`src/rtl/debug_dump_seq.sv`:
```
// Debug dump sequencer: freezes the CPU, then streams PC, r0..r31 and optionally DM words (DBG_DM_DUMP_EN).
// Latency: first out_valid 3 cycles after the request; one word per 3 cycles with out_ready held high.
// Backpressure: out_valid/out_data/out_tag hold while out_ready is low; the sequence waits in PUSH.
`ifndef DM_ADDR_BIT
`define DM_ADDR_BIT 12
`endif

module debug_dump_seq #(
    parameter int DM_BASE  = 0,
    parameter int DM_WORDS = 16
) (
    input  logic                    clk,
    input  logic                    rst,
    input  logic                    start,
    input  logic                    halted,
    input  logic [31:0]             pc_dbg,
    output logic [4:0]              regfile_req_dbg,
    input  logic [31:0]             regfile_data_dbg,
    output logic [`DM_ADDR_BIT-1:0] datamem_addr_dbg,
    input  logic [31:0]             datamem_data_dbg,
    output logic                    cpu_en,
    output logic                    out_valid,
    input  logic                    out_ready,
    output logic [31:0]             out_data,
    output logic [7:0]              out_tag,
    output logic                    busy,
    output logic                    done
);

    localparam int ADDR_W = `DM_ADDR_BIT;
`ifdef DBG_DM_DUMP_EN
    localparam bit DM_EN = 1'b1;
`else
    localparam bit DM_EN = 1'b0;
`endif
    localparam int         N_WORDS = 33 + (DM_EN ? DM_WORDS : 0);
    localparam logic [6:0] LAST    = 7'(N_WORDS - 1);

    typedef enum logic [2:0] {IDLE, SETUP, CAPT, PUSH, FIN} state_t;

    state_t            state;
    logic [6:0]        widx;
    logic              halted_q;
    logic              req;
    logic [6:0]        w_sel;
    logic [31:0]       dm_off;
    logic [4:0]        sel_reg;
    logic [ADDR_W-1:0] sel_addr;
    logic [7:0]        cap_tag;
    logic [31:0]       cap_data;

    assign req = start | (halted & ~halted_q);

    // Word index 0 is the PC, 1..32 are r0..r31, 33.. are DM words.
    always_comb begin
        w_sel    = (state == IDLE) ? 7'd0 : widx + 7'd1;
        dm_off   = 32'(w_sel - 7'd33);
        sel_reg  = '0;
        sel_addr = '0;
        if (w_sel >= 7'd1 && w_sel <= 7'd32)
            sel_reg = 5'(w_sel - 7'd1);
        else if (DM_EN && w_sel >= 7'd33)
            sel_addr = ADDR_W'(32'(DM_BASE) + (dm_off << 2));
    end

    always_comb begin
        cap_tag  = 8'h20;
        cap_data = pc_dbg;
        if (widx >= 7'd33) begin
            cap_tag  = 8'h40 + 8'(widx - 7'd33);
            cap_data = datamem_data_dbg;
        end else if (widx != 7'd0) begin
            cap_tag  = 8'(widx - 7'd1);
            cap_data = regfile_data_dbg;
        end
    end

    always_ff @(posedge clk) begin
        if (rst) begin
            state            <= IDLE;
            widx             <= '0;
            halted_q         <= 1'b1;
            regfile_req_dbg  <= '0;
            datamem_addr_dbg <= '0;
            cpu_en           <= 1'b1;
            out_valid        <= 1'b0;
            out_data         <= '0;
            out_tag          <= '0;
            busy             <= 1'b0;
            done             <= 1'b0;
        end else begin
            halted_q <= halted;
            case (state)
                IDLE: if (req) begin
                    state            <= SETUP;
                    widx             <= '0;
                    regfile_req_dbg  <= sel_reg;
                    datamem_addr_dbg <= sel_addr;
                    busy             <= 1'b1;
                    cpu_en           <= 1'b0;
                end
                SETUP: state <= CAPT;
                CAPT: begin
                    out_data  <= cap_data;
                    out_tag   <= cap_tag;
                    out_valid <= 1'b1;
                    state     <= PUSH;
                end
                PUSH: if (out_ready) begin
                    out_valid <= 1'b0;
                    if (widx == LAST) begin
                        state            <= FIN;
                        done             <= 1'b1;
                        regfile_req_dbg  <= '0;
                        datamem_addr_dbg <= '0;
                    end else begin
                        state            <= SETUP;
                        widx             <= widx + 7'd1;
                        regfile_req_dbg  <= sel_reg;
                        datamem_addr_dbg <= sel_addr;
                    end
                end
                FIN: begin
                    state  <= IDLE;
                    widx   <= '0;
                    done   <= 1'b0;
                    busy   <= 1'b0;
                    cpu_en <= 1'b1;
                end
                default: state <= IDLE;
            endcase
        end
    end

endmodule

```
`config.mk`:
```
export PLATFORM = asap7
export DESIGN_NAME = debug_dump_seq
export DESIGN_NICKNAME = d
export VERILOG_FILES = /design/src/rtl/debug_dump_seq.sv
export SDC_FILE = /design/constraint.sdc
export NUM_CORES = 1
export LEC_CHECK = 0
export BUFFER_PORTS_ARGS = -buffer_cell BUFx2_ASAP7_75t_R
export CORE_ASPECT_RATIO = 0.7
export CORE_MARGIN = 3
export CORE_UTILIZATION = 50
export CORNER = WC
export DETAILED_ROUTE_END_ITERATION = 8
export GPL_TIMING_DRIVEN = 0
export PLACE_DENSITY = 0.81
export SETUP_SLACK_MARGIN = 10.0
export SYNTH_ARGS = -nofsm -noshare
export SYNTH_HDL_FRONTEND = slang
export SYNTH_SLANG_ARGS = --single-unit
```
`constraint.sdc`:
```
# times in ps, capacitances in fF
create_clock -name clk -period 890 [get_ports clk]
set_input_delay 89 -clock clk [delete_from_list [all_inputs] [get_ports clk]]
set_output_delay 89 -clock clk [all_outputs]
set_load 5 [all_outputs]
```
# After elaboration in Yosys (flattened, before gate mapping)
# Cells that the tools add are included.
[totals]
register_bits = 72
latch_bits = 0
mem_bits_rw = 0
mem_bits_ro = 0
inputBits = 101
output_inout_bits = 61
memories = 0
[classes]
n_addsub = 5
multipliers = 0
n_div = 0
n_lt_le_gt_ge = 3
n_eq_ne = 9
shifts = 0
muxes = 30
bitwise_logic = 3
n_reduce_logical = 14
[ops]
columns = ["operator", "n"]
rows = [
  ["2-to-1 mux 32 bit", 2],
  ["2-to-1 mux 7 bit", 4],
  ["2-to-1 mux 12 bit", 2],
  ["one-hot mux 12 bit (2 select lines)", 1],
  ["one-hot mux 7 bit (3 select lines)", 1],
  ["2-to-1 mux 5 bit", 4],
  ["2-to-1 mux 8 bit", 2],
  ["one-hot mux 3 bit (4 select lines)", 1],
  ["one-hot mux 5 bit (2 select lines)", 1],
  ["2-to-1 mux 3 bit", 3],
  ["adder 7 x 8 -> 8 bit (first input constant)", 1],
  ["!= test 2 bit (second input constant)", 4],
  ["one-hot mux 1 bit (2 select lines)", 4],
  ["nonzero test 2 bit", 4],
  ["subtractor 7 x 1 -> 8 bit (second input constant)", 1],
  ["subtractor 7 x 6 -> 8 bit (second input constant)", 1],
  ["adder 7 x 1 -> 7 bit (second input constant)", 1],
  ["== test 7 x 6 -> 1 bit (second input constant)", 1],
  [">= comparator 7 x 1 -> 1 bit (second input constant)", 1],
  [">= comparator 7 x 6 -> 1 bit (second input constant)", 1],
  ["less-or-equal comparator 7 x 6 -> 1 bit (second input constant)", 1],
  ["nonzero test 7 bit", 1],
  ["== test 3 x 2 -> 1 bit (second input constant)", 2],
  ["AND reduction 2 bit", 3],
  ["other kinds (12)", 17],
]

# Longest topological paths before layout
# Gate-level depths: netlist of run 1.
[depth]
ltp_word = 8
mapped_depth = 7
mapped_depth_nobuf = 5

# Least setup slack after synthesis of run 1
# No wires, ideal clock.
[synth_path]
path_kind = "register -> register"
startpoint = "register widx[4]"
endpoint = "register widx[2]"
t_arrival_ps = 360.8
setup_slack_ps = 501.9
stages_incl_launch_ff = 7
path_buffers = 1
path_cell_list = "DFFHQNx1 -> AND5x2 -> NAND3x1 -> AO21x1 -> NAND2x1 -> OA211x2 -> BUFx3"
[synth_via]
elab_chain_len = 3
[synth_rtl]
columns = ["item", "line_no", "source"]
rows = [
  ["start: declaration", "42", "logic [6:0] widx;"],
  ["start signal: assignment", "118", "widx <= widx + 7'd1;"],
  ["== test 7 x 6 -> 1 bit", "111", "if (widx == LAST) begin"],
  ["!= test 2 bit (no line)", "-", ""],
  ["AND reduction 4 bit (no line)", "-", ""],
]
# Every way passes these cells.
# A chain may end at the register's enable or synchronous reset.

# Worst setup path in the final report of run 1
# Ends and elaborated chain as after synthesis.

==> results of run 1 <==
## area by class of cell
cell class	instances	area (µm²)	area share, %
inverters	61	2.668	3.899
tie cells	12	0.5249	0.7669
well taps	62	1.808	2.642
multi-input cells	278	28.85	42.16
repair buffers	148	10.79	15.76
clock buffers	15	1.662	2.429
flip-flops and latches	60	17.50	25.56
plain buffers	52	4.636	6.775
## registers in the layout, indices dropped and copies added (netlist names)
signal           flops
busy                 1
halted_q             1
widx                 7
state                3
regfile_req_dbg      5
cpu_en               1
out_valid            1
out_tag              8
done                 1
out_data            32
## layer usage
metal  vias up  GRT usage (%)
M7           -              0
M1        1896              -
M6           2              0
M4         103          5.238
M2        2466          15.84
M3         377          11.63
M5           4          3.978
## worst paths after layout
check	from	to
max	widx[4]	widx[2]
min	rst	state[1]
max reg2reg	widx[4]	widx[2]
min reg2reg	done	done
## logic make-up after synthesis
| group | Yosys count | share of synthesized area, % |
|---|---|---|
| simple gates | 135 | 23.19 |
| other cells | 1 | 0.08146 |
| xor+xnor | 4 | 1.195 |
| compound gates | 139 | 29.35 |
| flops | 60 | 32.58 |
| buf+inv | 113 | 13.60 |
## stage by stage
| step | worst slack (ps) | utilization [%] | cell area, µm² | hold slack, ps | power (mW) |
|---|---|---|---|---|---|
| final | 467.1 | 66.41 | 68.44 | 24.50 | 0.1607 |
| after global placement | 469.5 | 64.80 | 66.78 | 93.71 | 0.1156 |
| after detailed placement | 468.1 | 64.80 | 66.78 | 95.17 | 0.1160 |
| after floorplan | 501.9 | - | 54.18 | 94.87 | 0.1030 |
| after CTS | 468.4 | 66.41 | 68.44 | 22.17 | 0.1613 |
| after global routing | 456.2 | 66.41 | 68.44 | 20.65 | 0.1658 |
## cells in the final DEF, fill, tap and decap left out
master,netlist,layout
AND2x2_ASAP7_75t_R,38,38
AND3x1_ASAP7_75t_R,47,47
AND3x2_ASAP7_75t_R,1,1
AND4x1_ASAP7_75t_R,3,3
AND4x2_ASAP7_75t_R,2,2
AND5x2_ASAP7_75t_R,1,1
AO21x1_ASAP7_75t_R,78,78
AO221x1_ASAP7_75t_R,1,1
AO222x2_ASAP7_75t_R,32,32
AOI211x1_ASAP7_75t_R,1,1
AOI21x1_ASAP7_75t_R,8,8
BUFx10_ASAP7_75t_R,0,1
BUFx2_ASAP7_75t_R,32,181
BUFx3_ASAP7_75t_R,8,8
BUFx4_ASAP7_75t_R,0,9
BUFx4f_ASAP7_75t_R,2,6
BUFx5_ASAP7_75t_R,3,3
BUFx6f_ASAP7_75t_R,7,7
DFFHQNx1_ASAP7_75t_R,60,60
INVx1_ASAP7_75t_R,61,61
NAND2x1_ASAP7_75t_R,10,10
NAND2x2_ASAP7_75t_R,1,1
NAND3x1_ASAP7_75t_R,2,2
NOR2x1_ASAP7_75t_R,13,13
NOR3x1_ASAP7_75t_R,1,1
OA211x2_ASAP7_75t_R,5,5
OA21x2_ASAP7_75t_R,11,11
OA22x2_ASAP7_75t_R,1,1
OAI21x1_ASAP7_75t_R,2,2
OR2x2_ASAP7_75t_R,2,2
OR3x1_ASAP7_75t_R,12,12
OR4x1_ASAP7_75t_R,1,1
OR4x2_ASAP7_75t_R,1,1
TIELOx1_ASAP7_75t_R,1,12
XNOR2x2_ASAP7_75t_R,3,3
XOR2x2_ASAP7_75t_R,1,1
## power groups by stage
stage	combinational, mW	sequential, mW	clock [mW]
2_1_floorplan	0.0311	0.0718	0
3_3_place_gp	0.0436	0.0720	0
3_5_place_dp	0.0440	0.0720	0
4_1_cts	0.0442	0.0696	0.0474
5_1_grt	0.0463	0.0697	0.0498
6_report	0.0442	0.0696	0.0469
==> results summary, run 1 <==
For this run, the leading register cell type out of synthesis is DFFHQNx1_ASAP7_75t_R. The via total after detailed routing came out at 4848. The internal power of the cells came out at 0.1137 mW. The die is 18.39 µm wide. The worst setup path is captured at a register.

The biggest cell delay along the critical path came out at 112 ps. The area growth from synthesis to layout is 27.45%. In this run, distinct cell masters in the synthesized netlist total 34. The routability congestion estimate from global placement is 0.5513. The flow ran to the end, and the final reports show no timing, DRC or antenna violations. Per report_power, the clock group accounts for 29.2% of the total. Buffers added to address setup during post-CTS repair amount to 0. The number of maximum-capacitance constraint violations is 0. The number of vias per cell came out at 7.047.

Buffers placed on the I/O ports in this run total 148. The signal on the critical path passes through AND5x2, NAND3x1, AO21x1, NAND2x1, OA211x2, BUFx3. In this run, placement finished with an instance count of 673. The power spent charging and discharging nets is 0.04599 mW.

The post-route DRC violation count came out at 0. The CTS tree is done. The sequential share of power came out at 43.3%. The count of warnings emitted by yosys came out at 1.

Yosys instantiated no cell more often than AO21x1_ASAP7_75t_R. The number of antenna diodes in the final layout is 0. The sequential share of the synthesized area is 32.58%. The final layout contains routed wiring with a total length of 1707 µm. The effective utilization at floorplan came out at 52.11%.

The measured slew at the worst slew-check pin is 139.0 ps. The setup slack of the most critical reg-to-reg path is 467 ps. Measured against its own limit, the worst slew margin works out to 56.55%.

The post-synthesis average cell area is 0.1188 µm². The critical path data required time came out at 980 ps. The number of clock sinks came out at 60.

The row count came out at 31. The final total negative setup slack came out at 0 ps. The via count of the first global-routing pass is 4429.

Of all cell types, the one taking the most synthesized area is DFFHQNx1_ASAP7_75t_R. The number of antenna-violating nets in the routed design came out at 0. The count of endpoints failing hold in the final timing report is 0. The number of endpoints failing setup at the final stage is 0.

The deepest clock path buffer count is 2. The worst setup path is launched from a register. The slowest stage of the critical path is the DFFHQNx1_ASAP7_75t_R cell. The number of instances in the synthesized netlist came out at 452.

Data on the critical path arrives at its endpoint at 513 ps. Counting buffers and inverters, the worst setup path is 6 cells deep. The H-tree level count came out at 3. The number of buffers created by CTS came out at 9.

The fraction of post-synthesis cell area in the top cell type by area came out at 32.58%. The clock latency of the later-clocked register in the worst-skew pair is 89 ps. Before antenna repair, the detailed router went through 4 iterations. The die is 14.67 µm tall. The number of cells on the worst hold path came out at 2. The number of cells on the worst reg-to-reg path came out at 6. The post-CTS resize count is 0.

In the synthesized netlist, the cells that appear most often are AO21x1_ASAP7_75t_R (78), INVx1_ASAP7_75t_R (61), DFFHQNx1_ASAP7_75t_R (60). The worst hold path belongs to the class input pin to register. The power density over the cells is 2348 nW/µm². Based on the critical path, the design can be clocked at up to 2365 MHz.

The wire length on M2 came out at 651 µm. The share of synthesized flip-flops with an asynchronous set or reset is 0%. The violation count after the first detailed-routing iteration came out at 121.

The flip-flop and latch count after synthesis came out at 60. In this run the cell area of the synthesized design comes to 53.70 µm². Of the cells placed in the final design, the portion with a size suffix greater than 1 is 50.16%. The category of cells accounting for the largest share of critical-path delay is simple AND/OR/NAND/NOR gates. The average wire length per cell after detail routing came out at 2.481 µm. Entering global routing, the biggest net connects 11 pins. The number of buffers added to fix hold violations after cts is 0. The combinational group share of total power is 27.5%. The setup skew after layout is 4.729 ps. The total global routing track utilization came out at 7.383%. The largest vdd supply drop is 718.4 µV. The routed length on M3 came out at 624 µm. The first global-routing pass estimated 2484 µm of wire.

The number of buffer and inverter stages on the critical path came out at 1. The layout has 616 filler cells. Pin placement for this block handled 162 I/O pins. The routed design could run at a clock period as short as 422.9 ps. CTS placed an instance of BUFx4_ASAP7_75t_R at the clock tree root. The switching part of the total is 28.62%.

The count of pins over their slew limit was 0. The final worst-path cycle share came out at 47.52%. The register clock-pin slew on the reported worst setup and hold paths came out at 29 ps.

The kind of critical path is register to register. The layout net count came out at 723. Summed over all nets, the half-perimeter wirelength after detailed placement is 1412 µm. Excluding fillers, the count of instances in the completed layout stands at 688.

The core region is 103.1 µm². The area of the die came out at 269.7 µm². The total M4 wirelength after detailed routing came out at 269 µm. The global route total overflow came out at 0. Along the worst path, the maximum fanout reaches 7. Setup repair after global routing left no endpoint under its margin. Sorting the synthesized cells by area gives the leading types as DFFHQNx1_ASAP7_75t_R (33%), AO21x1_ASAP7_75t_R (13%), AO222x2_ASAP7_75t_R (10%). The cell leakage power came out at 963.7 nW.
No activity file was read; power rests on OpenSTA's default activity.
==> run 2, diff against run 1 <==
==> constraint.sdc (replaced) <==
# times in ps, capacitances in fF
create_clock -name clk -period 390 [get_ports clk]
set_input_delay 39 -clock clk [delete_from_list [all_inputs] [get_ports clk]]
set_output_delay 39 -clock clk [all_outputs]
set_load 5 [all_outputs]
==> results summary, run 2 (synthesized netlist as in run 1, its figures left out) <==
For the worst setup path, the data required time is 473 ps. The post-route standard cell area excluding fillers came out at 74.43 µm². The relative slew slack is 66.82%.

The library cell used most frequently in the layout, excluding fill and tap cells, is BUFx2_ASAP7_75t_R. The number of endpoints failing setup at the final stage came out at 34. The instance area after placement came out at 66.86 µm². The final worst-path setup slack is -19.21 ps. The effective utilization at floorplan came out at 52.11%. The final layout contains 777 nets. The register with the most flip-flops in the layout has 32 of them. The first-pass iteration count of the detailed router is 4. Tracing the worst setup path back leads to its startpoint at widx[0]. In this run the static leakage power is 1097 nW. The via total after detailed routing is 5181.

The setup slack after placement is -27.52 ps. The area growth from synthesis to layout is 38.61%. The number of filler instances in the final layout came out at 545. The count of pins over their slew limit is 0. The count of endpoints failing hold in the final timing report was 0.

The setup skew after layout came out at 6.169 ps. Clock tree synthesis inserted a total of 9 buffers. The area of the die is 269.7 µm². The deepest clock path buffer count came out at 2. Of the available clock period, the critical path in the final layout requires 104.9%. The kind of critical path is register to register. The number of cells on the worst reg-to-reg path came out at 7. The final standard cell utilization of the core came out at 72.23%. The buffer type at the clock tree root is BUFx4_ASAP7_75t_R.

The path class of the tightest hold or removal check is input pin to register. The setup slack of the most critical reg-to-reg path is -19 ps. Entering global routing, the biggest net connects 11 pins. Dividing the detail-routed wire length by the instance count gives 2.443 µm.

The final reports fail on setup timing. The number of maximum-capacitance constraint violations is 0. In the layout the commonest cells are BUFx2_ASAP7_75t_R (220), AO21x1_ASAP7_75t_R (77), INVx1_ASAP7_75t_R (61). The power density over the cells came out at 5111 nW/µm².

The wire length reported by the detailed router is 1813 µm. The antenna diode instance count came out at 0. The layout cell share with drive strength beyond 1 is 55.44%. The measured slew at the worst slew-check pin is 106.2 ps.

The routability congestion estimate from global placement came out at 0.5555. The top-level I/O count is 162. The arrival time at the worst endpoint came out at 493 ps. The fmax is 2444 MHz. The via count of the first global-routing pass is 4748. The core box area is 103.1 µm².

The clock latency of the later-clocked register in the worst-skew pair came out at 89 ps. The total global routing track utilization is 7.771%. The row count came out at 31. The number of vias per cell is 6.982. The H-tree level count is 3. The width of the chip is 18.39 µm. The largest registers in the layout are out_data: 32 flops, out_tag: 8 flops, widx: 7 flops. The total overflow left after global routing is 0. In this run the worst path has a maximum fanout of 10. STA classifies the critical path startpoint as a register. Once detail routing completed, the nets flagged for antenna violations numbered 0. The worst register-to-register path ends at out_data[28].

Setup repair after global routing could not meet its margin everywhere. The shortest period the worst path allows is 409.2 ps. For this run, design rule violations remaining after detail routing come to 0. The register clock-pin slew on the reported worst setup and hold paths is 31 ps. The wire length of the first global-routing pass is 2614 µm. The number of clock sinks is 60. The worst-case IR drop observed on VDD is 1618 µV.

The run finished, with violations left. In this run the tool buffered the top-level ports with 148 buffer cells. The violation count after the first detailed-routing iteration is 111. More flip-flops sit in one register than any other, and that register is out_data. Along the worst hold path, the cell count comes to 3. The HPWL after detailed placement is 1435 µm. Following the worst setup path forward leads to its endpoint at out_data[28].

TritonCTS built the clock tree. The y dimension of the die is 14.67 µm. The endpoint class of the critical path is a register.

The worst register-to-register path begins at widx[0].
==> run 2: cell count changes in the layout (fill, tap and decap cells not counted), sizes merged <==
cell	previous run	this run
BUF	215	269
==> run 2: worst max-delay path, stage by stage, from the launching register on <==
cell and delay [ps]:
DFFHQNx1_ASAP7_75t_R 91, BUFx6f_ASAP7_75t_R 33, AND4x2_ASAP7_75t_R 55, NAND2x2_ASAP7_75t_R 19
AO21x1_ASAP7_75t_R 40, AND3x4_ASAP7_75t_R 59, BUFx12f_ASAP7_75t_R 36, AO222x2_ASAP7_75t_R 66
==> run 2: how the worst min path moves through the flow <==
| stage | startpoint | endpoint | slack, ps |
|---|---|---|---|
| 3_3_place_gp | rst | state[1] | 73 |
| 2_1_floorplan | halted | halted_q | 56 |
| 6_report | halted | halted_q | 15 |
| 4_1_cts | out_ready | state[0] | 0.5 |
| 3_5_place_dp | rst | state[1] | 72 |
| 5_1_grt | halted | halted_q | 8 |
==> run 2: repair_timing <==
item,in CTS,in global routing
gates cloned,1,1
resized for setup,26,19
hold buffers,35,1
setup buffers,16,4
hold endpoints to repair,35,1
endpoints found under the setup margin,47,53
pin swaps,18,25
==> run 2: metal layers <==
layer / wire length [µm] / vias to the layer above / GRT usage, % / share of wire [%]
M1: - / 2003 / - / -
M6: 0 / 0 / 0 / 0
M7: 0 / - / 0 / 0
M4: 335 / 116 / 5.939 / 18
M3: 683 / 458 / 12.56 / 38
M2: 618 / 2604 / 15.89 / 34
M5: 176 / 0 / 4.264 / 9.7
==> run 2: area by class of cell <==
| cell class | count | area (µm²) | area share [%] |
|---|---|---|---|
| Buffer | 48 | 5.045 | 6.778 |
| Clock buffer | 15 | 1.706 | 2.292 |
| Inverter | 61 | 2.668 | 3.585 |
| Multi-Input combinational cell | 278 | 29.61 | 39.78 |
| Sequential cell | 60 | 17.50 | 23.51 |
| Tap cell | 62 | 1.808 | 2.429 |
| Tie cell | 12 | 0.5249 | 0.7052 |
| Timing Repair Buffer | 206 | 15.57 | 20.92 |
==> run 2: power by group <==
group	internal, mW	switching (mW)
logic	0.0545	0.0559
clock network	0.0602	0.0503
registers	0.156	0.00278
==> run 2: stage by stage <==
step | cells | total power, mW | hold WS (ps) | TNS [ps]
finish | 742 | 0.3804 | 15.46 | -480.2
global route | 742 | 0.3915 | 7.582 | -674.1
CTS | 737 | 0.3787 | 0.4686 | -305.8
detailed placement | 673 | 0.2638 | 72.41 | -750.6
global placement | 673 | 0.2627 | 72.90 | -690.8
floorplan | 463 | 0.2343 | 55.98 | 0
==> run 3, diff against run 2 <==
--- a/config.mk
+++ b/config.mk
@@ -7,13 +7,12 @@
 export LEC_CHECK = 0
 export BUFFER_PORTS_ARGS = -buffer_cell BUFx2_ASAP7_75t_R
 export CORE_ASPECT_RATIO = 0.7
-export CORE_MARGIN = 3
+export CORE_MARGIN = 1.2
 export CORE_UTILIZATION = 50
 export CORNER = WC
 export DETAILED_ROUTE_END_ITERATION = 8
 export GPL_TIMING_DRIVEN = 0
 export PLACE_DENSITY = 0.81
-export SETUP_SLACK_MARGIN = 10.0
 export SYNTH_ARGS = -nofsm -noshare
 export SYNTH_HDL_FRONTEND = slang
 export SYNTH_SLANG_ARGS = --single-unit
==> results summary, run 3 (synthesized netlist as in run 1, its figures left out) <==
The final standard cell count with taps included and fillers excluded is 740. The number of endpoints failing setup at the final stage came out at 34. Based on the critical path, the design can be clocked at up to 2512 MHz.

The count of pins over their slew limit is 0. The top-level I/O count came out at 162. The via count of the first global-routing pass was 4699. The startpoint identified for the worst register-to-register timing path is widx[0]. The count of buffers added on input and output ports is 148. The setup slack after placement came out at -31.42 ps. The signal on the critical path passes through BUFx3, AND5x2, BUFx3, AND2x2, AO21x1, AO21x1, AO222x2. The final worst-path setup slack came out at -8.043 ps. The critical path data required time is 474 ps. Headroom to the max-slew limit came out at 71.11%. The register ranked first by flip-flop count is out_data.

The row count came out at 31. The hold slack is 13.75 ps. The analysis attributes to net switching a power of 0.1065 mW. The proportion of power drawn by the clock network is 29.4%. The internal power of the cells came out at 0.2729 mW. The worst setup path is captured at a register. The CTS tree is done.

The wire length reported by the detailed router is 1475 µm. The root buffer cell chosen for the clock tree is BUFx4_ASAP7_75t_R. The region available for standard cell placement spans 103.1 µm². At the end of routability-driven placement, the weighted congestion stood at 0.5667. The placed instance count came out at 673.

The worst hold path begins at halted. The instance area after placement came out at 66.78 µm². The detailed router put a total of 541 µm of wire on M2. The detailed router used layers up to and including M5. The setup skew after layout came out at 5.059 ps.

Entering global routing, the biggest net connects 11 pins. The final total negative setup slack is -152.0 ps. For the worst setup path, the data arrival time is 482 ps. Global routing used 10.73% of the available tracks across all layers. The final worst-path cycle share came out at 102.1%. For this run, the slowest stage of the critical path takes 90 ps. The H-tree level count came out at 3. The type of the most critical hold path is input pin to register. The final HPWL from detailed placement is 1126 µm.

The final standard cell utilization of the core came out at 71.41%. The violation count after the first detailed-routing iteration is 189. The first global-routing pass estimated 2229 µm of wire. Of all nets on the critical path, the largest fanout is 10. The post-route DRC violation count is 0. The detail route stage leaves a number of antenna-violating nets equal to 0. The area of the die is 163.7 µm². The sequential share of power is 41.7%.

The number of flip-flops in the largest register is 32. The largest registers in the layout are out_data: 32 flops, out_tag: 8 flops, widx: 7 flops. Dividing the detail-routed via count by the number of cells gives 6.801. The total M4 wirelength after detailed routing is 225 µm. For this run the aggregate overflow at the end of global routing stands at 0. For this design, the sink count on the clock tree is 60. Combinational logic burns 29.0% of the power.

The checks that failed: setup timing. The cell leakage power came out at 1055 nW. The width of the chip came out at 14.79 µm. The count of endpoints failing hold in the final timing report came out at 0. The run finished, with violations left.

The number of buffers created by CTS came out at 9. For the pin with the worst max-slew slack, the measured transition is 92.45 ps. Counting I/O delays and the setup requirement, the final critical path takes 398.0 ps.

Clock latency on the worst-skew pair, taken at its later pin, is 89 ps. The via total after detailed routing came out at 5033. The setup check on the worst reg-to-reg path leaves a slack of -8 ps.

In the layout the commonest cells are BUFx2_ASAP7_75t_R (223), AO21x1_ASAP7_75t_R (77), DFFHQNx1_ASAP7_75t_R (60). For this configuration, the core starts out at a cell density of 52.11%. Before antenna repair, the detailed router went through 4 iterations. The deepest clock path buffer count came out at 2.

The antenna diode instance count came out at 0. Total power for the finished layout comes to 0.3805 mW. The average wire length per cell after detail routing came out at 1.993 µm. The switching part of the total is 28.00%. The floorplan step set the die height to 11.07 µm. The layout cell share with drive strength beyond 1 came out at 55.75%. The routed length on M3 came out at 613 µm.

For this run, the post-layout net count is 776. In this run the power density over the cells is 5171 nW/µm². The kind of critical path is register to register. The commonest non-fill, non-tap cell in the layout is BUFx2_ASAP7_75t_R. The number of cells on the worst reg-to-reg path is 7. The post-route standard cell area excluding fillers came out at 73.59 µm². Setup repair after global routing could not meet its margin everywhere. For this design, the slowest cell found on the critical path is DFFHQNx1_ASAP7_75t_R. The growth of design area from synthesis to finish is 37.04%. The number of maximum-capacitance constraint violations is 0.

After clock tree synthesis, the clock-pin slew on the worst setup and hold paths is 29 ps. The critical path starts at widx[0]. The worst hold path passes through 3 cells. Across the VDD grid, the largest voltage drop is 1364 µV.

The element type at the critical path start is a register.
-- run 3: cell types whose count changed in the layout (fill, tap and decap cells not counted), moves of 2 or more --
| cell | previous run | this run |
|---|---|---|
| AND2x2_ASAP7_75t_R | 36 | 38 |
| BUFx6f_ASAP7_75t_R | 16 | 9 |
| BUFx2_ASAP7_75t_R | 220 | 223 |
| BUFx12f_ASAP7_75t_R | 3 | 1 |
| BUFx5_ASAP7_75t_R | 1 | 3 |
| INVx2_ASAP7_75t_R | 0 | 2 |
| AND2x4_ASAP7_75t_R | 2 | 0 |
| INVx1_ASAP7_75t_R | 61 | 59 |
| BUFx3_ASAP7_75t_R | 13 | 15 |
-- run 3: cell type report --
cell class | instances | area [µm²]
buffer | 51 | 4.870
clock buffer | 14 | 1.720
fill | 543 | 29.47
inverter | 61 | 2.697
multi-input combinational | 278 | 29.57
sequential | 60 | 17.50
tap | 62 | 1.808
tie | 12 | 0.5249
timing repair buffer | 202 | 14.90
-- run 3: final timing paths --
kind,endpoint
worst max-delay path,out_data[20]
worst min-delay path,halted_q
worst max register to register,out_data[20]
worst min register to register,done
-- run 3: power groups by stage --
| stage | Combinational, mW | Clock [mW] | Sequential [mW] |
|---|---|---|---|
| floorplan | 0.0703 | 0 | 0.164 |
| global placement | 0.0978 | 0 | 0.164 |
| detailed placement | 0.0986 | 0 | 0.164 |
| CTS | 0.107 | 0.113 | 0.159 |
| global route | 0.115 | 0.117 | 0.159 |
| finish | 0.110 | 0.112 | 0.159 |
-- run 3: metal layers --
layer  up-vias  track usage, %
M2        2527           24.88
M4          92           4.418
M1        1999               -
M5           0           4.490
M3         415           19.07
M7           -               0
M6           0               0
-- run 3: worst max-delay path, delay by kind of cell (launching register included) --
kind | cells | cell delay [ps]
DFF | 1 | 90
and+or+nand+nor | 2 | 85
AOI/OAI and AO/OA | 3 | 129
buffers and inverters | 2 | 88
-- run 3: what timing repair did --
| action | in CTS | in global routing |
|---|---|---|
| pin swaps | 4 | 9 |
| endpoints found under the setup margin | 45 | 49 |
| hold buffers | 36 | 0 |
| setup buffers | 12 | 6 |
| endpoints found under the hold margin | 36 | 0 |
| resized for setup | 17 | 12 |
